--- src/rtl/util_mon_pkg.sv ---
// Shared types for the utilisation monitor: FSM states, layer record layout, widths.
// Counters inside the record are carried at CNT_MAX_W; the block's CNT_W must not exceed it.
package util_mon_pkg;
  localparam int LAYER_ID_W = 8;
  localparam int CNT_MAX_W  = 32;

  typedef enum logic [1:0] {
    ST_IDLE  = 2'd0,
    ST_RUN   = 2'd1,
    ST_FLUSH = 2'd2
  } mon_state_e;

  typedef struct packed {
    logic [CNT_MAX_W-1:0]  cycles;
    logic [CNT_MAX_W-1:0]  lane_cycles;
    logic [CNT_MAX_W-1:0]  full_cycles;
    logic [CNT_MAX_W-1:0]  wreq;
    logic [CNT_MAX_W-1:0]  ireq;
    logic                  mode;
    logic [LAYER_ID_W-1:0] layer_id;
  } mon_rec_t;

  localparam int REC_W = $bits(mon_rec_t);
endpackage

--- src/rtl/util_monitor_if.sv ---
// Valid/ready record channel; master drives valid+data, slave returns ready.
interface util_monitor_if
  import util_mon_pkg::*;
#(
  parameter int W = REC_W
);
  logic         valid;
  logic         ready;
  logic [W-1:0] data;

  modport master (output valid, output data, input  ready);
  modport slave  (input  valid, input  data, output ready);
endinterface

--- src/rtl/util_rec_fifo.sv ---
// Record buffer: power-of-2 depth, extra pointer bit for full/empty.
// Accepts a push while full when a pop retires the head in the same cycle.
module util_rec_fifo #(
  parameter int REC_W = 8,
  parameter int DEPTH = 4
) (
  input  logic           clk,
  input  logic           rstn,
  util_monitor_if.slave  push,
  util_monitor_if.master pop
);
  localparam int AW = $clog2(DEPTH);

  logic [REC_W-1:0] mem_q [DEPTH];
  logic [AW:0]      wr_q, rd_q;
  logic             full, empty, push_fire, pop_fire;

  assign empty     = (wr_q == rd_q);
  assign full      = (wr_q[AW] != rd_q[AW]) && (wr_q[AW-1:0] == rd_q[AW-1:0]);
  assign pop.valid = !empty;
  // Gated so the record outputs read zero while nothing is buffered.
  assign pop.data  = empty ? '0 : mem_q[rd_q[AW-1:0]];
  assign pop_fire  = !empty && pop.ready;
  assign push.ready = !full || pop_fire;
  assign push_fire = push.valid && push.ready;

  always_ff @(posedge clk or negedge rstn) begin
    if (!rstn) begin
      wr_q <= '0;
      rd_q <= '0;
    end else begin
      if (push_fire) wr_q <= wr_q + 1'b1;
      if (pop_fire)  rd_q <= rd_q + 1'b1;
    end
  end

  always_ff @(posedge clk) begin
    if (push_fire) mem_q[wr_q[AW-1:0]] <= push.data;
  end
endmodule

--- src/rtl/util_monitor.sv ---
// Per-layer conv utilisation monitor: accumulates saturating activity counters
// between layer boundaries and queues one record per closed layer.
module util_monitor
  import util_mon_pkg::*;
#(
  parameter int NUM_LANES  = 9,
  parameter int CNT_W      = 32,
  parameter int FIFO_DEPTH = 4
) (
  input  logic                  clk,
  input  logic                  rstn,
  input  logic                  dataflow_en,
  input  logic [NUM_LANES-1:0]  conv_vld,
  input  logic                  weight_req,
  input  logic                  input_req,
  input  logic                  frame_mode,
  input  logic                  layer_start,
  input  logic                  layer_done,
  output logic                  rec_valid,
  input  logic                  rec_ready,
  output logic [CNT_W-1:0]      rec_cycles,
  output logic [CNT_W-1:0]      rec_lane_cycles,
  output logic [CNT_W-1:0]      rec_full_cycles,
  output logic [CNT_W-1:0]      rec_wreq,
  output logic [CNT_W-1:0]      rec_ireq,
  output logic                  rec_mode,
  output logic [LAYER_ID_W-1:0] rec_layer_id,
  output logic                  busy,
  output logic                  proto_err,
  output logic [7:0]            drop_cnt
);
  localparam int PC_W = $clog2(NUM_LANES + 1);
  localparam int SW   = ((CNT_W > PC_W) ? CNT_W : PC_W) + 1;
  localparam logic [CNT_W-1:0] CNT_MAX = '1;

  function automatic logic [CNT_W-1:0] sat_add(input logic [CNT_W-1:0] a,
                                               input logic [PC_W-1:0]  b,
                                               input logic             load);
    logic [SW-1:0] s;
    s = (load ? '0 : SW'(a)) + SW'(b);
    return (s > SW'(CNT_MAX)) ? CNT_MAX : s[CNT_W-1:0];
  endfunction

  mon_state_e            state_q, state_d;
  logic                  pend_q, pend_d, pmode_q, pmode_d, mode_q, mode_d;
  logic                  first_q, first_d, err_q, err_d;
  logic [CNT_W-1:0]      cyc_q, cyc_d, lane_q, lane_d, full_q, full_d;
  logic [CNT_W-1:0]      wreq_q, wreq_d, ireq_q, ireq_d;
  logic [LAYER_ID_W-1:0] lid_q, lid_d;
  logic [7:0]            drop_q, drop_d;
  logic                  cnt_en, load, flush;
  logic [PC_W-1:0]       pcnt;
  mon_rec_t              rec_push, rec_head;

  util_monitor_if #(.W(REC_W)) push_if ();
  util_monitor_if #(.W(REC_W)) pop_if ();

  always_comb begin
    pcnt = '0;
    for (int i = 0; i < NUM_LANES; i++) pcnt = pcnt + PC_W'(conv_vld[i]);
  end

  // A start seen in RUN closes the open layer and parks the new one in pend_q;
  // it then begins with a load on the cycle after FLUSH (first_q).
  always_comb begin
    state_d = state_q;
    pend_d  = pend_q;
    pmode_d = pmode_q;
    mode_d  = mode_q;
    first_d = 1'b0;
    err_d   = err_q;
    cnt_en  = 1'b0;
    load    = 1'b0;
    unique case (state_q)
      ST_IDLE: begin
        if (layer_start) begin
          cnt_en  = 1'b1;
          load    = 1'b1;
          mode_d  = frame_mode;
          state_d = layer_done ? ST_FLUSH : ST_RUN;
        end else if (layer_done) begin
          err_d = 1'b1;
        end
      end
      ST_RUN: begin
        cnt_en = 1'b1;
        load   = first_q;
        if (layer_start) begin
          err_d   = 1'b1;
          pend_d  = 1'b1;
          pmode_d = frame_mode;
          state_d = ST_FLUSH;
        end else if (layer_done) begin
          state_d = ST_FLUSH;
        end
      end
      ST_FLUSH: begin
        if (layer_done) err_d = 1'b1;
        if (pend_q || layer_start) begin
          state_d = ST_RUN;
          first_d = 1'b1;
          pend_d  = 1'b0;
          mode_d  = layer_start ? frame_mode : pmode_q;
        end else begin
          state_d = ST_IDLE;
        end
      end
      default: state_d = ST_IDLE;
    endcase
  end

  always_comb begin
    cyc_d  = cyc_q;
    lane_d = lane_q;
    full_d = full_q;
    wreq_d = wreq_q;
    ireq_d = ireq_q;
    if (cnt_en) begin
      cyc_d  = sat_add(cyc_q,  PC_W'(1), load);
      lane_d = sat_add(lane_q, dataflow_en ? pcnt : '0, load);
      full_d = sat_add(full_q, PC_W'(dataflow_en && (&conv_vld)), load);
      wreq_d = sat_add(wreq_q, PC_W'(weight_req), load);
      ireq_d = sat_add(ireq_q, PC_W'(input_req), load);
    end
  end

  assign flush  = (state_q == ST_FLUSH);
  assign lid_d  = flush ? lid_q + 1'b1 : lid_q;
  assign drop_d = (flush && !push_if.ready && drop_q != 8'hFF) ? drop_q + 1'b1 : drop_q;

  always_comb begin
    rec_push = '{cycles:      CNT_MAX_W'(cyc_q),
                 lane_cycles: CNT_MAX_W'(lane_q),
                 full_cycles: CNT_MAX_W'(full_q),
                 wreq:        CNT_MAX_W'(wreq_q),
                 ireq:        CNT_MAX_W'(ireq_q),
                 mode:        mode_q,
                 layer_id:    lid_q};
  end

  assign push_if.valid = flush;
  assign push_if.data  = rec_push;
  assign pop_if.ready  = rec_ready;

  always_ff @(posedge clk or negedge rstn) begin
    if (!rstn) begin
      state_q <= ST_IDLE;
      pend_q  <= 1'b0;
      pmode_q <= 1'b0;
      mode_q  <= 1'b0;
      first_q <= 1'b0;
      err_q   <= 1'b0;
      cyc_q   <= '0;
      lane_q  <= '0;
      full_q  <= '0;
      wreq_q  <= '0;
      ireq_q  <= '0;
      lid_q   <= '0;
      drop_q  <= '0;
    end else begin
      state_q <= state_d;
      pend_q  <= pend_d;
      pmode_q <= pmode_d;
      mode_q  <= mode_d;
      first_q <= first_d;
      err_q   <= err_d;
      cyc_q   <= cyc_d;
      lane_q  <= lane_d;
      full_q  <= full_d;
      wreq_q  <= wreq_d;
      ireq_q  <= ireq_d;
      lid_q   <= lid_d;
      drop_q  <= drop_d;
    end
  end

  util_rec_fifo #(.REC_W(REC_W), .DEPTH(FIFO_DEPTH)) u_fifo (
    .clk  (clk),
    .rstn (rstn),
    .push (push_if.slave),
    .pop  (pop_if.master)
  );

  assign rec_head        = pop_if.data;
  assign rec_valid       = pop_if.valid;
  assign rec_cycles      = rec_head.cycles[CNT_W-1:0];
  assign rec_lane_cycles = rec_head.lane_cycles[CNT_W-1:0];
  assign rec_full_cycles = rec_head.full_cycles[CNT_W-1:0];
  assign rec_wreq        = rec_head.wreq[CNT_W-1:0];
  assign rec_ireq        = rec_head.ireq[CNT_W-1:0];
  assign rec_mode        = rec_head.mode;
  assign rec_layer_id    = rec_head.layer_id;
  assign busy            = (state_q != ST_IDLE);
  assign proto_err       = err_q;
  assign drop_cnt        = drop_q;
endmodule

--- config.mk ---
export PLATFORM = asap7
export DESIGN_NAME = util_monitor
export DESIGN_NICKNAME = d
export VERILOG_FILES = /design/src/rtl/util_mon_pkg.sv /design/src/rtl/util_monitor_if.sv /design/src/rtl/util_rec_fifo.sv /design/src/rtl/util_monitor.sv
export SDC_FILE = /design/constraint.sdc
export NUM_CORES = 1
export LEC_CHECK = 0
export BUFFER_PORTS_ARGS = -buffer_cell BUFx2_ASAP7_75t_R
export CAP_MARGIN = 15
export CORE_UTILIZATION = 45
export CORNER = BC
export CTS_BUF_LIST = BUFx2_ASAP7_75t_R
export DETAILED_ROUTE_END_ITERATION = 10
export PLACE_DENSITY_LB_ADDON = 0.05
export RECOVER_POWER = 100
export REMOVE_ABC_BUFFERS = 1
export SYNTH_ARGS = -nofsm -noshare
export SYNTH_HDL_FRONTEND = slang
export SYNTH_SLANG_ARGS = --single-unit
--- constraint.sdc ---
# times in ps, capacitances in fF
create_clock -name clk -period 727 [get_ports clk]
set_input_delay 72.7 -clock clk [delete_from_list [all_inputs] [get_ports clk]]
set_output_delay 72.7 -clock clk [all_outputs]
set_load 5 [all_outputs]
# Word level (Yosys, flattened, before mapping)
# Memories as Yosys holds them, arrays and structs flattened.
# Index checks and enable logic that the tools add are counted.
[word_totals] n_memories=1 in_bits=18 ff_bits=189 out_inout_bits=180 ram_bits=676
[mem_list] name="u_fifo.mem_q" words=4 word_bits=169 read_ports=1 rd_ports_with_merged_regs=0 wr=1 line="util_rec_fifo.sv:14" text="logic [REC_W-1:0] mem_q [DEPTH];"
[classes] n_lt_le_gt_ge=5 eq_ne=11 add_sub_neg=17 muxes=35 n_reduce_logical=21
[op_table] cell="two-way mux 32 bit" count=10
[op_table] cell="two-way mux 169 bit" count=1
[op_table] cell="greater-than comparator 33 x 32 -> 1 bit, second input constant" count=5
[op_table] cell="adder 32 x 1 -> 33 bit" count=3
[op_table] cell="adder 32 x 1 -> 33 bit, second input constant" count=1
[op_table] cell="adder 32 x 4 -> 33 bit" count=1
[op_table] cell="adder 4 x 1 -> 4 bit" count=5
[op_table] cell="adder 8 x 1 -> 8 bit, second input constant" count=2
[op_table] cell="two-way mux 1 bit" count=13
[op_table] cell="AND reduction 3 bit" count=3
[op_table] cell="AND reduction 9 bit" count=1
[op_table] cell="two-way mux 2 bit" count=4
[op_table] cell="inequality test 8 bit, second input constant" count=1
[op_table] cell="case mux 1 bit (2 select lines)" count=4
[op_table] cell="adder 3 x 1 -> 3 bit, second input constant" count=2
[op_table] cell="logical AND 1 bit" count=6
[op_table] cell="inequality test 2 bit, second input constant" count=3
[op_table] cell="case mux 2 bit (3 select lines)" count=1
[op_table] cell="nonzero test 2 bit" count=3
[op_table] cell="adder 3 x 1 -> 4 bit" count=1
[op_table] cell="two-way mux 4 bit" count=1
[op_table] cell="adder 2 x 1 -> 3 bit" count=1
[op_table] cell="== test 3 bit" count=1
[op_table] cell="zero test 1 bit" count=3
[op_table] cell="12 further kinds" count=13

# Depth between registers and ports, before layout
# Gate-level depths: netlist of the first run.
[depth] ltp_word=12 depth_mapped=21

# By module
# From an unflattened synthesis of the first run, not the netlist that was laid out.
[unflattened] hier_cells=4968 area_unflattened_um2=649.962
[by_module_without_submodules] module="util_rec_fifo" cells_per_inst=3627 area_per_inst_um2=472.494 instances=1 seq_area_each_um2=199.396
[by_module_without_submodules] module="util_monitor" cells_per_inst=1341 area_per_inst_um2=177.468 instances=1 seq_area_each_um2=69.372

# Worst setup path before layout of the first run
# OpenSTA, ideal clock, no wires.
[synth_timing] kind="input to register" start="in conv_vld[1]" end="reg lane_q[25]" stages=20 slack_ps=171.9 t_arrival_ps=540.2 required_time_ps=712.1 n_path_buf=3 path_cell_list="INVx1 FAx1 FAx1 INVx1 FAx1 INVx1 FAx1 OR2x2 OR3x1 FAx1 AND2x2 AO32x1 OAI21x1 AO21x1 BUFx2 OR5x1 BUFx2 BUFx2 AO21x1 NAND2x1"
[synth_between] elab_chain_len=12
[synth_rtl] element="from (decl)" line="util_monitor.sv:13" text="input logic [NUM_LANES-1:0] conv_vld,"
[synth_rtl] element="adder 1 x 1 -> 2 bit (*)" line="util_monitor.sv:60" text="for (int i = 0; i < NUM_LANES; i++) pcnt = pcnt + PC_W'(conv_vld[i]);"
[synth_rtl] element="adder 2 x 1 -> 3 bit (*)" line="util_monitor.sv:60"
[synth_rtl] element="adder 3 x 1 -> 4 bit (*)" line="util_monitor.sv:60"
[synth_rtl] element="adder 4 x 1 -> 4 bit (*) (5 in a row)" line="util_monitor.sv:60"
[synth_rtl] element="two-way mux 4 bit (*)" line="util_monitor.sv:120" text="lane_d = sat_add(lane_q, dataflow_en ? pcnt : '0, load);"
[synth_rtl] element="adder 32 x 4 -> 33 bit (*)" line="util_monitor.sv:40" text="s = (load ? '0 : SW'(a)) + SW'(b);"
[synth_rtl] element="greater-than comparator 33 x 32 -> 1 bit" line="util_monitor.sv:41" text="return (s > SW'(CNT_MAX)) ? CNT_MAX : s[CNT_W-1:0];"
[synth_rtl] element="two-way mux 32 bit (*)" line="util_monitor.sv:41"
[synth_rtl] element="to (signal assigned)" line="util_monitor.sv:168" text="lane_q <= lane_d;"
[synth_rtl] element="to (decl)" line="util_monitor.sv:47" text="logic [CNT_W-1:0] cyc_q, cyc_d, lane_q, lane_d, full_q, full_d;"
# Mark *: on every way between the ends. The rest lies on a longest branch, timed or not.
# A chain may end at the register's enable or synchronous reset.

# Worst setup path in the final report of the first run
[layout_timing] start="reg u_fifo.wr_q[1]" end="mem u_fifo.mem_q[2][5] in the netlist's numbering"
[layout_between] elab_chain_len=7 elab_cells_between_ends=10
[layout_rtl] element="from (decl)" line="util_rec_fifo.sv:15" text="logic [AW:0] wr_q, rd_q;"
[layout_rtl] element="from (signal assigned)" line="util_rec_fifo.sv:32" text="if (push_fire) wr_q <= wr_q + 1'b1;"
[layout_rtl] element="== test 3 bit / == test 2 bit (equally long branches)" line="util_rec_fifo.sv:18, util_rec_fifo.sv:19"
[layout_rtl] element="zero test 1 bit / logical AND 1 bit (equally long branches)" line="util_rec_fifo.sv:23, util_rec_fifo.sv:19"
[layout_rtl] element="logical AND 1 bit / zero test 1 bit (equally long branches)" line="util_rec_fifo.sv:23, util_rec_fifo.sv:24"
[layout_rtl] element="logical OR 1 bit" line="util_rec_fifo.sv:24" text="assign push.ready = !full || pop_fire;"
[layout_rtl] element="logical AND 1 bit" line="util_rec_fifo.sv:25" text="assign push_fire = push.valid && push.ready;"
[layout_rtl] element="two-way mux 1 bit" line="util_rec_fifo.sv:38" text="if (push_fire) mem_q[wr_q[AW-1:0]] <= push.data;"
[layout_rtl] element="two-way mux 1 bit (implied by the code)" line="util_rec_fifo.sv:38"
[layout_rtl] element="to (decl)" line="util_rec_fifo.sv:14"
# Parallel ways exist; a longest one is shown, timed or not.

==> results of run 1 <==
==> layout make-up <==
type | instances | area, um^2 | share of cell area, %
tap | 346 | 10.1 | 1.54
sequential | 865 | 269 | 41.0
multi-input combinational | 3044 | 307 | 46.8
clock inverter | 24 | 1.43 | 0.218
clock buffer | 256 | 18.7 | 2.85
timing repair buffer | 288 | 22.5 | 3.44
inverter | 431 | 18.9 | 2.87
tie | 189 | 8.27 | 1.26
==> flip-flops by register name, summed over array words and instances (netlist names) <==
register and count:
u_fifo.mem_q 676, cyc_q 32, full_q 32, ireq_q 32
lane_q 32, wreq_q 32, drop_cnt 8, lid_q 8
u_fifo.rd_q 3, u_fifo.wr_q 3, state_q 2, first_q 1
mode_q 1, pend_q 1, pmode_q 1, proto_err 1
==> cells in the mapped netlist, types with 2 or more instances <==
| master | count |
|---|---|
| BUFx2 | 472 |
| AO22x1 | 4 |
| XNOR2x2 | 17 |
| AOI21x1 | 306 |
| OA211x2 | 341 |
| INVx1 | 431 |
| OAI21x1 | 76 |
| NOR3x1 | 5 |
| DFFASRHQNx1 | 189 |
| FAx1 | 7 |
| AND2x2 | 149 |
| NOR2x1 | 21 |
| AO32x1 | 2 |
| OR2x2 | 44 |
| OR4x1 | 84 |
| XOR2x2 | 7 |
| OA21x2 | 688 |
| OAI22x1 | 8 |
| AND3x1 | 137 |
| BUFx6f | 3 |
| AND4x1 | 3 |
| OR3x1 | 154 |
| BUFx3 | 7 |
| OR5x1 | 35 |
| DFFHQNx1 | 676 |
| AOI22x1 | 52 |
| NAND2x1 | 781 |
| AO21x1 | 114 |
==> stage by stage <==
| step | instance area (um^2) | setup TNS [ps] | total power (W) | setup WS (ps) | utilization (%) |
|---|---|---|---|---|---|
| 2_1_floorplan | 603 | -1558510 | 0.00939 | -2295 | - |
| 3_3_place_gp | 635 | 0 | 0.00953 | 102 | 45.6 |
| 3_5_place_dp | 635 | 0 | 0.00954 | 103 | 45.6 |
| 4_1_cts | 657 | 0 | 0.0107 | 208 | 47.2 |
| 5_1_grt | 656 | 0 | 0.0111 | 94.0 | 47.1 |
| 6_report | 656 | 0 | 0.0107 | 124 | 47.1 |
==> logic make-up (layout without fill, tap and decap cells) <==
family	count (synthesis)	after routing	share of synthesized area (%)
compound gates	1596	1596	27.8
fa+ha+maj	8	8	0.247
xor+xnor	24	24	0.611
buf+inv	914	999	8.63
flops	865	865	42.6
other cells	1	189	0.00694
simple gates	1416	1416	20.1
==> cells in the final DEF, fill, tap and decap left out, types with 154 or more instances in the layout <==
cell type | synthesis | layout
INVx1 | 431 | 431
DFFASRHQNx1 | 189 | 189
TIEHIx1 | 1 | 189
OA21x2 | 688 | 688
OR3x1 | 154 | 154
AOI21x1 | 306 | 306
OA211x2 | 341 | 341
BUFx2 | 472 | 510
NAND2x1 | 781 | 781
DFFHQNx1 | 676 | 676
==> per-layer routing <==
| layer | wire length (um) | GRT usage [%] |
|---|---|---|
| M5 | 287 | 1.91 |
| M6 | 0 | 0 |
| M7 | 0 | 0 |
| M2 | 6090 | 26.4 |
| M4 | 862 | 2.15 |
| M3 | 6770 | 21.3 |
==> path summary, 6_finish.rpt <==
kind                                     startpoint                   to  slack (ps)  depth (start not counted)
max in group asynchronous                      rstn            cyc_q[24]         488                          5
worst max-delay path                 u_fifo.wr_q[1]   u_fifo.mem_q[2][5]         124                          6
worst min register to register  u_fifo.mem_q[0][20]  u_fifo.mem_q[0][20]          37                          1
min in group asynchronous                      rstn       u_fifo.wr_q[1]          37                          4
worst max register to register       u_fifo.wr_q[1]   u_fifo.mem_q[2][5]         124                          6
worst min-delay path                     frame_mode               mode_q          20                          6
==> where the power goes <==
part	switching [W]	internal [W]
Clock	0.000680	0.000465
Sequential	0.000619	0.00319
Combinational	0.00293	0.00279
==> critical path: stages, from the launching register on <==
cell,delay (ps)
DFFASRHQNx1,47
BUFx3,31
BUFx2,49
INVx1,34
AND3x1,223
BUFx6f,54
OA21x2,35
==> flow_summary.yaml, run 1 <==
sta:
  relSlewSlack_pct: -71.8
  rsz0062_at_grt: "no"
  maxSlewViolCount: 358
  tightestPinTransition_ps: 550
  hold_slack_ps: 20.3
  max_freq_ghz: 1.66
  setup_viol: 0
  layout_min_cycle_time_ps: 603
  period_share_pct: 82.9
  hold_violations: 0
  fin_skew_ps: 7.84
route:
  finalWirelength_um: 14000
  viasPerCell: 7.82
  drc: 0
  vias: 42555
  wl_per_cell_um: 2.57
  dr.pass1.iters: 6
  antenna_left: 0
  drtIter0Drc: 917
yosys:
  synth_top_area_share_pct: 31.3
  syn_area_um2: 630
  avgSynthCellArea_um2: 0.131
  synth_top_area_cell: "DFFHQNx1"
  synth-main-ff-cell: "DFFHQNx1"
  yosysSeqAreaShare_pct: 42.6
  netlist_instances: 4824
  synth.distinct_cells: 39
  async_flop_share_pct: 21.8
  ys_seq_elements: 865
  synth_warnings: 1
  synth_area_leaders: "DFFHQNx1 31%, DFFASRHQNx1 11%, OA21x2 11%"
clock_tree:
  cts_buffers: 159
  postCtsSetupBuffers: 0
  cts_resized: 0
  cts_tree: "built"
  cts.path.max_buffers: 3
  cts-root-buf: "BUFx2"
  postCtsHoldBufs: 20
  path_clk_slew_ps: 18
  htree_levels: 4
  clkLatencyLatePin_ps: 100
  cts_sinks: 865
grt:
  grt_usage_pct: 10.6
  grt_max_degree: 111
  grt_pass1_wl_um: 21300
  grt_pass1_vias: 38219
  grt_overflow_total: 0
finish:
  drive_gt1_share_pct: 35.8
  n_antenna_cell: 0
  final_cells: 5443
  synthToLayoutAreaGrowth_pct: 4.03
  final_nets: 5003
  num-fill-cells: 7476
floorplanning:
  rows: 138
  io-pin-count: 198
  die_y_um: 39.4
  initial_utilization_pct: 45.3
  die_w_um: 39.4
  die-area_um2: 1550
  coreArea_um2: 1390
power:
  leakage_nw: 373
  vdd_drop_max_v: 0.00778
  power.density_nw_per_um2: 16300
flow_run:
  drv_cap: 4
worst_setup_path:
  endpoint_kind: "flop"
  worstPathArrival_ps: 690
  crit_required_ps: 814
  critPathMaxFanout: 76
  path_class: "reg -> reg"
  setup.worst_path.start_class: "flop"
placement:
  place_congestion: 0.538
  hpwl_um: 8260
  placed_cells: 5136
  port_buffers: 197
run_status:
  status: "finished, violations left"
  violations: "max-capacitance violations, max-slew violations"
hold_path:
  hp-class: "in -> reg"
No activity file was read; power rests on OpenSTA's default activity.
==> run 2, diff against run 1 <==
- ABC_AREA: unset -> 1
- clock period: 727 -> 586 ps (I/O delays scaled with it)
==> run 2 against run 1 <==
Against the previous run:
- highest routed layer unchanged
- clock skew grew 0.21 ps
- critical path type unchanged
- wire length grew 1.3%
- the flow finishes with violations (max-slew violations)
- synthesized area grew 1.3%
- register-to-register slack lost 69 ps
- die area grew 1.2%
==> flow_summary.yaml, run 2 <==
yosys:
  yosys-top-cells-count: "751 x AO21x1, 676 x DFFHQNx1, 671 x NOR2x1"
  synth_top_area_cell: "DFFHQNx1"
  synth_top_area_share_pct: 30.9
  synth_warnings: 1
  avgSynthCellArea_um2: 0.129
  yosysSeqAreaShare_pct: 42.1
  synth-main-ff-cell: "DFFHQNx1"
  netlist_instances: 4959
  syn_area_um2: 639
  synth_area_leaders: "DFFHQNx1 31%, DFFASRHQNx1 11%, AO21x1 10%"
  synth.distinct_cells: 42
  async_flop_share_pct: 21.8
  synth.most_common_cell: "AO21x1"
  ys_seq_elements: 865
clock_tree:
  cts_sinks: 865
  postCtsSetupBuffers: 0
  clkLatencyLatePin_ps: 103
  htree_levels: 4
  cts-root-buf: "BUFx2"
  path_clk_slew_ps: 19
  postCtsHoldBufs: 31
  cts_buffers: 158
  cts_resized: 0
  cts_tree: "built"
  cts.path.max_buffers: 3
sta:
  relSlewSlack_pct: -15.6
  maxSlewViolCount: 47
  rsz0062_at_grt: "no"
  layout_min_cycle_time_ps: 531
  max_freq_ghz: 1.88
  hold_violations: 0
  tns_ps: 0
  hold_slack_ps: 19.4
  fin_ws_ps: 55.3
  tightestPinTransition_ps: 370
  period_share_pct: 90.6
  setup_viol: 0
  fin_skew_ps: 8.04
floorplanning:
  initial_utilization_pct: 45.2
  io-pin-count: 198
  coreArea_um2: 1410
  die_y_um: 39.7
  die-area_um2: 1570
  die_w_um: 39.7
  rows: 139
route:
  viasPerCell: 7.41
  finalWirelength_um: 14200
  wl_m2_um: 6130
  dr.pass1.iters: 4
  vias: 42830
  antenna_left: 0
  wl_per_cell_um: 2.45
  drtIter0Drc: 668
  dr_wl_m3_um: 6830
  routed-wl-m4_um: 882
  drc: 0
grt:
  grt_overflow_total: 0
  grt_usage_pct: 10.7
  grt_pass1_wl_um: 21500
  grt_max_degree: 90
  grt_pass1_vias: 38721
worst_setup_path:
  rr_worst_depth: 12
  critPathMaxFanout: 22
  worstPathArrival_ps: 630
  setup.worst_path.start_class: "flop"
  path_class: "reg -> reg"
  crit_required_ps: 685
  endpoint_kind: "flop"
finish:
  final_cell_mix: "750 x AO21x1, 676 x DFFHQNx1, 673 x NOR2x1"
  final_common_cell: "AO21x1"
  final_nets: 5327
  utilization_pct: 47.9
  n_antenna_cell: 0
  synthToLayoutAreaGrowth_pct: 5.88
  drive_gt1_share_pct: 22.5
  fin_area_um2: 676
  largest_reg_flops: 676
placement:
  hpwl_um: 9080
  pre_cts_ws_ps: 33.9
  port_buffers: 197
  place_congestion: 0.551
  placed_area_um2: 656
hold_path:
  min_path_cells: 6
  hp-class: "in -> reg"
run_status:
  violations: "max-slew violations"
  status: "finished, violations left"
power:
  power.density_nw_per_um2: 20200
  vdd_drop_max_v: 0.00715
  leakage_nw: 360
flow_run:
  drv_cap: 0
[run 2: cell types whose count changed in the layout (fill, tap and decap cells not counted), moves of 43 or more]
cell / delta
NOR2x1: +652
AO21x1: +637
NAND2x1: -449
OA211x2: -341
OA21x2: -318
INVx1: +170
AO22x1: +166
OR3x1: -152
OR4x1: -73
AOI21x1: -55
XOR2x2: +53
BUFx2: +43
[run 2: where the power goes]
group / total [W] / switching, W / leakage (nW) / internal [W]
Combinational: 0.00724 / 0.00398 / 222 / 0.00325
Sequential: 0.00498 / 0.000849 / 126 / 0.00414
Clock: 0.00145 / 0.000849 / 12.4 / 0.000599
[run 2: worst max-delay path, stage by stage (launching register included)]
cell and delay, ps:
DFFASRHQNx1 81, NAND2x2 13, NOR2x1 23, NOR2x1 71, BUFx2 55, NAND2x1 37
NOR3x1 35, NAND3x1 44, NOR3x1 20, NAND3x1 19, OA21x2 61, AOI22x1 12
BUFx2 19
[run 2: path summary, 6_finish.rpt]
check | from | end | slack [ps]
setup / recovery | state_q[1] | ireq_q[0] | 55
hold / removal | weight_req | wreq_q[0] | 19
setup reg to reg | state_q[1] | ireq_q[0] | 55
hold reg to reg | proto_err | proto_err | 38
max in group asynchronous | rstn | wreq_q[22] | 475
min in group asynchronous | rstn | lane_q[12] | 27
[run 2: logic make-up (layout without fill, tap and decap cells)]
logic type | Yosys count | after routing | share of synthesized area, %
compound gates | 1678 | 1678 | 27.0
simple gates | 1378 | 1378 | 20.0
buf+inv | 930 | 1217 | 8.15
flops | 865 | 865 | 42.1
xor+xnor | 100 | 100 | 2.51
fa+ha+maj | 7 | 7 | 0.224
other cells | 1 | 189 | 0.00685
[run 2: layout make-up]
cell class | count | area [um^2]
tie cells | 189 | 8.27
clock inverters | 26 | 1.49
multi-input cells | 3163 | 317
well taps | 348 | 10.1
inverters | 605 | 26.6
clock buffers | 266 | 19.4
flip-flops and latches | 865 | 269
fillers | 7921 | 736
repair buffers | 320 | 24.3
[run 2: through the flow]
stage	instances	total power (W)
final	5782	0.0137
after CTS	5780	0.0138
after detailed placement	5457	0.0123
after global routing	5782	0.0142
after global placement	5457	0.0123
after floorplan	4822	0.0122
[run 2: metal layers]
metal / global-route usage [%] / share of wire (%) / vias to the layer above
M7: 0 / 0 / -
M6: 0 / 0 / 0
M5: 2.15 / 2.5 / 0
M4: 2.37 / 6.2 / 329
M3: 21.6 / 48 / 1533
M2: 26.1 / 43 / 24162
M1: - / - / 16806
==> run 3, diff against run 2 <==
- CORE_UTILIZATION: 45 -> 40
- CTS_CLUSTER_DIAMETER: unset -> 8
==> run 3 against run 2 <==
Against the previous run:
- the flow finishes with violations (max-capacitance violations, max-slew violations)
- clock skew rose by 0.11 ps
- via count shrank 0.53%
- sequential power barely moved
- core utilization decreased by 5.2 points
- clock-buffer cell count fell by 9
- sequential cell count stayed put
- critical path depth is 3 higher
- worst setup slack lost 5.8 ps
==> flow_summary.yaml, run 3 (synthesis results as in run 2) <==
floorplanning:
  die_y_um: 42.0
  coreArea_um2: 1580
  die-area_um2: 1760
  die_w_um: 42.0
  io-pin-count: 198
  rows: 147
  initial_utilization_pct: 40.3
finish:
  final_cells: 5803
  utilization_pct: 42.7
  fin_area_um2: 676
  final_nets: 5334
  multi_input_area_um2: 317
  n_antenna_cell: 0
  final_common_cell: "AO21x1"
  num-fill-cells: 8549
  synthToLayoutAreaGrowth_pct: 5.91
  final_cell_mix: "750 x AO21x1, 676 x DFFHQNx1, 675 x NOR2x1"
  largest_reg_flops: 676
  seq_area_um2: 269
  drive_gt1_share_pct: 22.4
worst_setup_path:
  setup.worst_path.start_class: "flop"
  worstPathArrival_ps: 630
  r2r_slack_ps: 50
  path_class: "reg -> reg"
  r2r_start: "state_q[1]"
  crit_required_ps: 679
  rr_worst_depth: 15
  startpoint: "state_q[1]"
  endpoint_kind: "flop"
  critPathMaxFanout: 15
  regToRegEndpoint: "full_q[14]"
placement:
  placed_area_um2: 657
  hpwl_um: 9340
  port_buffers: 197
  pre_cts_ws_ps: 37.6
  place_congestion: 0.544
  placed_cells: 5479
clock_tree:
  htree_levels: 4
  clkLatencyLatePin_ps: 105
  cts_resized: 0
  postCtsHoldBufs: 30
  cts-root-buf: "BUFx2"
  cts_tree: "built"
  cts_buffers: 160
  cts_sinks: 865
  path_clk_slew_ps: 19
  cts.path.max_buffers: 3
  postCtsSetupBuffers: 0
flow_run:
  drv_cap: 2
sta:
  setup_viol: 0
  max_freq_ghz: 1.86
  fin_ws_ps: 49.5
  maxSlewViolCount: 98
  relSlewSlack_pct: -12.7
  rsz0062_at_grt: "no"
  hold_violations: 0
  fin_skew_ps: 8.15
  layout_min_cycle_time_ps: 536
  period_share_pct: 91.5
  tightestPinTransition_ps: 361
power:
  clkPwrFrac_pct: 10.5
  vdd_drop_max_v: 0.00420
  leakage_nw: 360
  p_sw_share_pct: 41.7
  power.density_nw_per_um2: 20200
  p_int_w: 0.00797
  combPwrFrac_pct: 53.0
  p_seq_share_pct: 36.4
  power.total_w: 0.0137
  p_sw_w: 0.00570
route:
  viasPerCell: 7.34
  wl_per_cell_um: 2.54
  finalWirelength_um: 14700
  drc: 0
  vias: 42605
  dr.pass1.iters: 4
  drtIter0Drc: 643
  antenna_left: 0
grt:
  grt_pass1_vias: 39072
  grt_pass1_wl_um: 22300
  grt_usage_pct: 9.98
  grt_max_degree: 87
  grt_overflow_total: 0
run_status:
  violations: "max-capacitance violations, max-slew violations"
  status: "finished, violations left"
hold_path:
  min_path_cells: 7
  hp-class: "in -> reg"
  hp-start: "input_req"
  min_to: "ireq_q[1]"
[run 3: cell types whose count changed in the layout (fill, tap and decap cells not counted), sizes merged]
cell | previous run | this run
BUF | 586 | 582
INV | 631 | 636
[run 3: through the flow]
stage               hold slack (ps)  setup TNS [ps]
floorplan                      35.9         -796325
global placement               37.4               0
detailed placement             37.0               0
CTS                            1.58               0
global route                   2.06               0
finish                         22.4               0
[run 3: worst max path at each step]
stage               depth (start not counted)  slack (ps)                   to
floorplan                                   4       -1373        rec_cycles[0]
global placement                           18          36            lane_q[3]
detailed placement                         18          38            lane_q[0]
CTS                                         6          67  rec_full_cycles[24]
global route                                6          21         rec_ireq[11]
finish                                     15          50           full_q[14]
[run 3: area by class of cell]
cell class | instances | share of cell area (%)
tie cells | 189 | 1.22
multi-input cells | 3163 | 46.8
flip-flops and latches | 865 | 39.7
repair buffers | 325 | 3.65
inverters | 605 | 3.93
clock inverters | 31 | 0.272
clock buffers | 257 | 2.77
well taps | 368 | 1.59
[run 3: worst max-delay path: stages, from the launching register on]
cell         delay [ps]
DFFASRHQNx1          80
NAND3x1              38
NAND2x1              86
BUFx2                53
NOR2x1               25
INVx1                17
NOR2x1               17
NAND2x1              14
INVx1                14
NAND2x1              18
NOR3x1               22
AND4x1               19
NAND2x1              12
INVx1                13
NAND2x1              61
AOI21x1              17
[run 3: metal layers]
| layer | track usage [%] | wire, um | vias up | share of wire (%) |
|---|---|---|---|---|
| M7 | 0 | 0 | - | 0 |
| M6 | 0 | 6 | 0 | 0.041 |
| M5 | 1.74 | 313 | 4 | 2.1 |
| M4 | 2.41 | 874 | 340 | 5.9 |
| M3 | 20.1 | 7060 | 1428 | 48 |
| M2 | 24.4 | 6480 | 24016 | 44 |
| M1 | - | - | 16817 | - |
[run 3: power groups by stage]
stage          clock network, W  registers, W  logic, W
2_1_floorplan                 0       0.00504   0.00716
3_3_place_gp                  0       0.00508   0.00730
3_5_place_dp                  0       0.00508   0.00731
4_1_cts                 0.00147       0.00499   0.00735
5_1_grt                 0.00156       0.00505   0.00764
6_report                0.00144       0.00498   0.00725
